--- config.mk ---
export PLATFORM = asap7
export DESIGN_NAME = proc_step_ctrl
export DESIGN_NICKNAME = d
export VERILOG_FILES = /design/src/rtl/proc_step_ctrl.sv
export SDC_FILE = /design/constraint.sdc
export NUM_CORES = 1
export LEC_CHECK = 0
export BUFFER_PORTS_ARGS = -buffer_cell BUFx2_ASAP7_75t_R
export CORE_MARGIN = 1
export CORE_UTILIZATION = 42
export CORNER = BC
export CTS_CLUSTER_SIZE = 12
export DETAILED_ROUTE_END_ITERATION = 8
export HOLD_SLACK_MARGIN = 12.0
export PLACE_DENSITY = 0.71
export SETUP_SLACK_MARGIN = 15.0
export SLEW_MARGIN = 20
export SYNTH_ARGS = -nofsm -noshare
export SYNTH_HDL_FRONTEND = slang
export SYNTH_SLANG_ARGS = --single-unit
export TNS_END_PERCENT = 20
--- constraint.sdc ---
# times in ps, capacitances in fF
create_clock -name clk -period 600 [get_ports clk]
set_clock_uncertainty 5 [all_clocks]
set_input_delay 60 -clock clk [delete_from_list [all_inputs] [get_ports clk]]
set_output_delay 60 -clock clk [all_outputs]
set_load 1 [all_outputs]
--- src/rtl/proc_step_ctrl.sv ---
`default_nettype none
// ============================================================================
// proc_step_ctrl : run / single-step / auto-repeat clock-enable controller
// Revision: 1.0
// ============================================================================
module proc_step_ctrl #(
    parameter int DEBOUNCE_CYCLES = 500000,
    parameter int RUN_DIV         = 50,
    parameter int REPEAT_DELAY    = 25000000,
    parameter int REPEAT_PERIOD   = 5000000
) (
    input  logic        clk,
    input  logic        reset,
    input  logic        key_step_n,
    input  logic        sw_step,
    output logic        step_en,
    output logic        running,
    output logic        key_level,
    output logic [15:0] step_count
);
    localparam int DB_W     = (DEBOUNCE_CYCLES > 0) ? $clog2(DEBOUNCE_CYCLES + 1) : 1;
    localparam int DIV_W    = (RUN_DIV > 1) ? $clog2(RUN_DIV) : 1;
    localparam int HOLD_MAX = (REPEAT_DELAY > REPEAT_PERIOD) ? REPEAT_DELAY : REPEAT_PERIOD;
    localparam int HOLD_W   = $clog2(HOLD_MAX + 2);

    localparam logic [DB_W-1:0]   DB_LAST     = DB_W'(DEBOUNCE_CYCLES);
    localparam logic [DIV_W-1:0]  DIV_LAST    = DIV_W'(RUN_DIV - 1);
    localparam logic [HOLD_W-1:0] DELAY_LAST  = HOLD_W'(REPEAT_DELAY - 1);
    localparam logic [HOLD_W-1:0] PERIOD_LAST = HOLD_W'(REPEAT_PERIOD - 1);
    // bit 1 = switch (reset 1), bit 0 = key pressed level (reset released)
    localparam logic [1:0]        DB_RESET    = 2'b10;

    typedef enum logic [1:0] {
        ST_RUN    = 2'd0,
        ST_IDLE   = 2'd1,
        ST_HELD   = 2'd2,
        ST_REPEAT = 2'd3
    } state_t;

    logic [1:0] key_sync;
    logic [1:0] sw_sync;
    logic [1:0] db_in;
    logic [1:0] db_out;
    logic       sw_db;
    logic       key_prev;
    logic       press;

    state_t             state;
    state_t             state_nxt;
    logic [DIV_W-1:0]   div_cnt;
    logic [DIV_W-1:0]   div_nxt;
    logic [HOLD_W-1:0]  hold_cnt;
    logic [HOLD_W-1:0]  hold_nxt;
    logic               step_nxt;

    always_ff @(posedge clk) begin
        if (reset) begin
            key_sync <= 2'b11;
            sw_sync  <= 2'b11;
        end else begin
            key_sync <= {key_sync[0], key_step_n};
            sw_sync  <= {sw_sync[0], sw_step};
        end
    end

    assign db_in = {sw_sync[1], ~key_sync[1]};

    genvar gi;
    generate
        for (gi = 0; gi < 2; gi++) begin : g_db
            logic [DB_W-1:0] cnt;
            logic            stable;
            always_ff @(posedge clk) begin
                if (reset) begin
                    cnt    <= '0;
                    stable <= DB_RESET[gi];
                end else if (db_in[gi] == stable) begin
                    cnt <= '0;
                end else if (cnt == DB_LAST) begin
                    stable <= db_in[gi];
                    cnt    <= '0;
                end else begin
                    cnt <= cnt + 1'b1;
                end
            end
            assign db_out[gi] = stable;
        end
    endgenerate

    assign key_level = db_out[0];
    assign sw_db     = db_out[1];
    assign press     = key_level & ~key_prev;

    always_ff @(posedge clk) begin
        if (reset) begin
            state      <= ST_IDLE;
            div_cnt    <= '0;
            hold_cnt   <= '0;
            key_prev   <= 1'b0;
            step_en    <= 1'b0;
            running    <= 1'b0;
            step_count <= '0;
        end else begin
            state      <= state_nxt;
            div_cnt    <= div_nxt;
            hold_cnt   <= hold_nxt;
            key_prev   <= key_level;
            step_en    <= step_nxt;
            running    <= (state_nxt == ST_RUN);
            step_count <= step_count + {15'd0, step_en};
        end
    end

    // Mode changes are tested first so a coincident press or wrap is dropped;
    // the !step_en guards keep pulses apart for tiny delay/period settings.
    always_comb begin
        state_nxt = state;
        div_nxt   = div_cnt;
        hold_nxt  = hold_cnt;
        step_nxt  = 1'b0;
        case (state)
            ST_RUN: begin
                if (sw_db) begin
                    state_nxt = ST_IDLE;
                    div_nxt   = '0;
                    hold_nxt  = '0;
                end else if (div_cnt == DIV_LAST) begin
                    div_nxt  = '0;
                    step_nxt = 1'b1;
                end else begin
                    div_nxt = div_cnt + 1'b1;
                end
            end
            ST_IDLE: begin
                if (!sw_db) begin
                    state_nxt = ST_RUN;
                    div_nxt   = '0;
                    hold_nxt  = '0;
                end else if (press) begin
                    state_nxt = ST_HELD;
                    hold_nxt  = '0;
                    step_nxt  = 1'b1;
                end
            end
            ST_HELD: begin
                if (!sw_db) begin
                    state_nxt = ST_RUN;
                    div_nxt   = '0;
                    hold_nxt  = '0;
                end else if (!key_level) begin
                    state_nxt = ST_IDLE;
                    hold_nxt  = '0;
                end else if ((hold_cnt >= DELAY_LAST) && !step_en) begin
                    state_nxt = ST_REPEAT;
                    hold_nxt  = '0;
                    step_nxt  = 1'b1;
                end else begin
                    hold_nxt = hold_cnt + 1'b1;
                end
            end
            ST_REPEAT: begin
                if (!sw_db) begin
                    state_nxt = ST_RUN;
                    div_nxt   = '0;
                    hold_nxt  = '0;
                end else if (!key_level) begin
                    state_nxt = ST_IDLE;
                    hold_nxt  = '0;
                end else if ((hold_cnt >= PERIOD_LAST) && !step_en) begin
                    hold_nxt = '0;
                    step_nxt = 1'b1;
                end else begin
                    hold_nxt = hold_cnt + 1'b1;
                end
            end
            default: state_nxt = ST_IDLE;
        endcase
    end
endmodule
`default_nettype wire
---- After elaboration in Yosys (flattened, before gate mapping) ----
Index checks and enable logic that the tools add are counted.
storage, ports and cells
  flip-flop bits (word level) ............. 96
  output and inout port bits .............. 19
cells by class
  add/subtract/negate cells ............... 5
  order comparisons ....................... 2
  equality and inequality tests ........... 11
  multiplexer cells ....................... 34
  bitwise operators ....................... 5
  reduce and logical (&&, ||, !) cells .... 11
operators with widths
  operator               number
  $mux 25                9
  $pmux 25 s4            1
  $add 19x1->19 const B  2
  $eq 19x19->1 const B   2
  $add 25x1->25 const B  1
  $ge 25x23->1 const B   1
  $ge 25x25->1 const B   1
  $mux 6                 3
  $add 16x1->16          1
  $mux 2                 8
  $pmux 6 s2             1
  $mux 1                 10
  $reduce_or 3->1        3
  $pmux 2 s4             1
  $add 6x1->6 const B    1
  $eq 6x6->1 const B     1
  $reduce_and 2->1       3
  $eq 2x2->1 const B     2
  $logic_not 2->1        2
  $ne 2x2->1 const B     2
  $not 1->1              4
  $pmux 1 s4             1
  $ne 3x3->1 const B     1
  $eq 1x1->1             2
  other kinds (4)        5

---- Longest topological paths before layout ----
  depth after elaboration ................. 7
  mapped depth ............................ 9
  depth with buffers taken out ............ 7

---- Worst setup path after synthesis ----
No wires, ideal clock.
  kind .................................... register -> register
  from .................................... register g_db[0].cnt[0]
  to ...................................... register g_db[0].cnt[18]
  library setup time ...................... 15.0 ps
  arrival ................................. 275.6 ps
  slack ................................... 304.3 ps
  cell stages (with the launch flop) ...... 8
  path through ............................ DFFHQNx1 -> OR5x1 -> OR5x1 -> OR5x1 -> OR2x2 -> OR5x1 -> XOR2x2 -> AND2x2
on the way
  longest elaborated chain between the ends .. 2
RTL lines
  item                                                   line  source
  from (decl)                                            71    logic [DB_W-1:0] cnt;
  from (signal assigned)                                 83    cnt <= cnt + 1'b1;
  branches (longest 2 deep; another with $add 19x1->19)  -
Parallel ways; which one is timed is not known.
A chain may end at the register's enable or synchronous reset.

---- Worst setup path after layout ----
Same ends and word-level chain as after synthesis.

==> impl_metrics.env <==
export IMPL_h_tree_depth=3
export IMPL_cts_setup_buffers=0
export IMPL_dp_hpwl_um=638
export IMPL_finalNetCount=503
export IMPL_hold_path_depth=2
export IMPL_netSwitchingPower_mw=0.0842
export IMPL_cp_required_ps=636
export IMPL_maxCapViolCount=0
export IMPL_synthCells=482
export IMPL_pwr_share_seq_pct=61.9
export IMPL_max_clock_freq_ghz=3.28
export IMPL_power_share_clock_pct=36.7
export IMPL_wl_m2_um=416
export IMPL_layout_commonest_cell="DFFHQNx1"
export IMPL_leakage_nw=42.5
export IMPL_detail_route_antenna_nets=0
export IMPL_fin_crit_ps=305
export IMPL_clk_pin_slew_ps=20
export IMPL_slew_violations=0
export IMPL_wl_per_cell_um=1.55
export IMPL_grt_ovfl_total=0
export IMPL_relSlewSlack_pct=62.2
export IMPL_rows=45
export IMPL_final_cell_mix="96 x DFFHQNx1, 57 x AND3x1, 54 x NAND2x1"
export IMPL_clk_latency_ps=49
export IMPL_hold_path_class="in2reg"
export IMPL_yosysTopAreaCell="DFFHQNx1"
export IMPL_critPathCaptureType="flip-flop"
export IMPL_hold_buffers=0
export IMPL_cp_arrival_ps=342
export IMPL_die_h_um=14.3
export IMPL_drc=0
export IMPL_initial_core_util_pct=42.8
export IMPL_post_route_period_util_pct=50.9
export IMPL_clockBufferDepth=2
export IMPL_grt_usage_pct=5.66
export IMPL_syn_area_per_cell_um2=0.132
export IMPL_vias=4056
export IMPL_root_buffer="BUFx4"
export IMPL_setup_tns_final_ps=0
export IMPL_ys_ff_latch=96
export IMPL_cts_inserted_buffers=9
export IMPL_hold_viol=0
export IMPL_setup_viol=0
export IMPL_syn_to_final_growth_pct=7.49
export IMPL_dieArea_um2=205
export IMPL_postRouteWirelength_um=923
export IMPL_p_sw_share_pct=21.7
export IMPL_io_pin_count=23
export IMPL_vias_per_cell=6.83
export IMPL_grt_pass1_wl_mm=1.58
export IMPL_cts_resized=0
export IMPL_start_kind="flip-flop"
export IMPL_syn_area_um2=63.7
export IMPL_reg2reg_depth=7
export IMPL_critPathKind="reg2reg"
export IMPL_wl_m4_um=44
export IMPL_rsz0062_at_grt="no"
export IMPL_hold_slack_ps=19.1
export IMPL_firstDrtPassIters=2
export IMPL_grt_pass1_vias=3755
export IMPL_combPwrFrac_pct=1.4
export IMPL_seq_area_frac_synth_pct=44.0
export IMPL_core_um2=149
export IMPL_ys_types=31
export IMPL_synth_area_leaders="DFFHQNx1 44%, AND3x1 7.8%, NAND2x1 7.4%"
export IMPL_worstMarginPinSlew_ps=121
export IMPL_diodes=0
export IMPL_yosys_warnings=1
export IMPL_io_buffer_count=22
export IMPL_vdd_drop_max_v=0.00123
export IMPL_clock_sinks=96
export IMPL_wl_m3_um=433
export IMPL_cts_tree="done"
export IMPL_gp_congestion=0.553
export IMPL_power_internal_mw=0.304
export IMPL_run_status="finished, final reports clean"
export IMPL_cp_max_fo=6
export IMPL_drive_gt1_share_pct=26.2
export IMPL_grt_max_degree=26
export IMPL_drtIter0Drc=85
export IMPL_highest_layer="M5"
export IMPL_synth_top_area_share_pct=44.0
export IMPL_die_w_um=14.3
export IMPL_syn_num_nets=486
export IMPL_p_per_area_mw_per_mm2=5680
## path summary, 6_finish.rpt
| check | slack (ps) | end | from |
|---|---|---|---|
| setup / recovery | 295 | g_db[0].cnt[18]$_SDFF_PP0_ | g_db[0].cnt[0]$_SDFF_PP0_ |
| setup reg to reg | 295 | g_db[0].cnt[18]$_SDFF_PP0_ | g_db[0].cnt[0]$_SDFF_PP0_ |
| hold / removal | 19 | sw_sync[0]$_SDFF_PP1_ | sw_step |
| hold reg to reg | 26 | key_sync[1]$_SDFF_PP1_ | key_sync[0]$_SDFF_PP1_ |
## synth_stat cells
cell type,number
AND2x2,19
AND2x4,1
AND3x1,57
AND3x2,1
AND4x1,9
AND4x2,1
AND5x1,2
AO21x1,7
AO31x2,1
AO32x1,2
AOI211x1,2
AOI21x1,4
BUFx2,16
DFFHQNx1,96
INVx1,46
NAND2x1,54
NOR2x1,10
NOR3x1,2
OA211x2,14
OA21x2,8
OAI21x1,18
OAI22x1,2
OR2x2,25
OR2x4,4
OR3x1,33
OR3x2,2
OR3x4,2
OR4x1,11
OR5x1,17
XNOR2x2,9
XOR2x2,7
## layer usage
| layer | GRT usage (%) | vias up |
|---|---|---|
| M3 | 10.5 | 138 |
| M7 | 0 | - |
| M5 | 2.69 | 0 |
| M2 | 13.2 | 2190 |
| M1 | - | 1698 |
| M6 | 0 | 0 |
| M4 | 1.34 | 30 |
## power groups by stage
stage               Combinational, mW  Clock, mW  Sequential, mW
floorplan                     0.00537          0           0.250
global placement              0.00555          0           0.250
detailed placement            0.00555          0           0.250
finish                        0.00548      0.143           0.240
CTS                           0.00558      0.145           0.240
global route                  0.00583      0.152           0.240
## area by class of cell
| cell class | instances | area, um^2 |
|---|---|---|
| Multi-Input combinational cell | 324 | 32.5 |
| Clock buffer | 15 | 1.60 |
| Timing Repair Buffer | 22 | 1.60 |
| Fill cell | 715 | 80.5 |
| Inverter | 46 | 2.01 |
| Clock inverter | 1 | 0.102 |
| Tap cell | 90 | 2.62 |
| Sequential cell | 96 | 28.0 |
## sequential cells by signal, summed over array words and instances (netlist names)
name and count:
g_db.cnt 38, hold_cnt 25, step_count 16, div_cnt 6, key_sync 2, state 2
sw_sync 2, g_db.stable 1, key_level 1, key_prev 1, running 1, step_en 1
## worst max-delay path: stages, from the launching register on
cell      delay (ps)
DFFHQNx1          54
OR5x1             44
OR5x1             46
OR5x1             42
OR2x2             27
OR5x1             38
XOR2x2            26
AND2x2            14
## cells by family after synthesis
logic type | after synthesis | synth area share (%)
xor+xnor | 16 | 4.03
flops | 96 | 44.0
buf+inv | 62 | 4.99
compound gates | 58 | 10.6
simple gates | 250 | 36.4
## through the flow
step	instance area, um^2	power (mW)	util, %	setup WS, ps	instances
after global routing	68.4	0.398	46.0	286	594
after floorplan	63.7	0.256	-	304	482
final	68.4	0.389	46.0	295	594
after CTS	68.4	0.391	46.0	296	594
after detailed placement	66.7	0.256	44.8	294	578
after global placement	66.7	0.256	44.8	297	578
No activity file was read; power rests on OpenSTA's default activity.
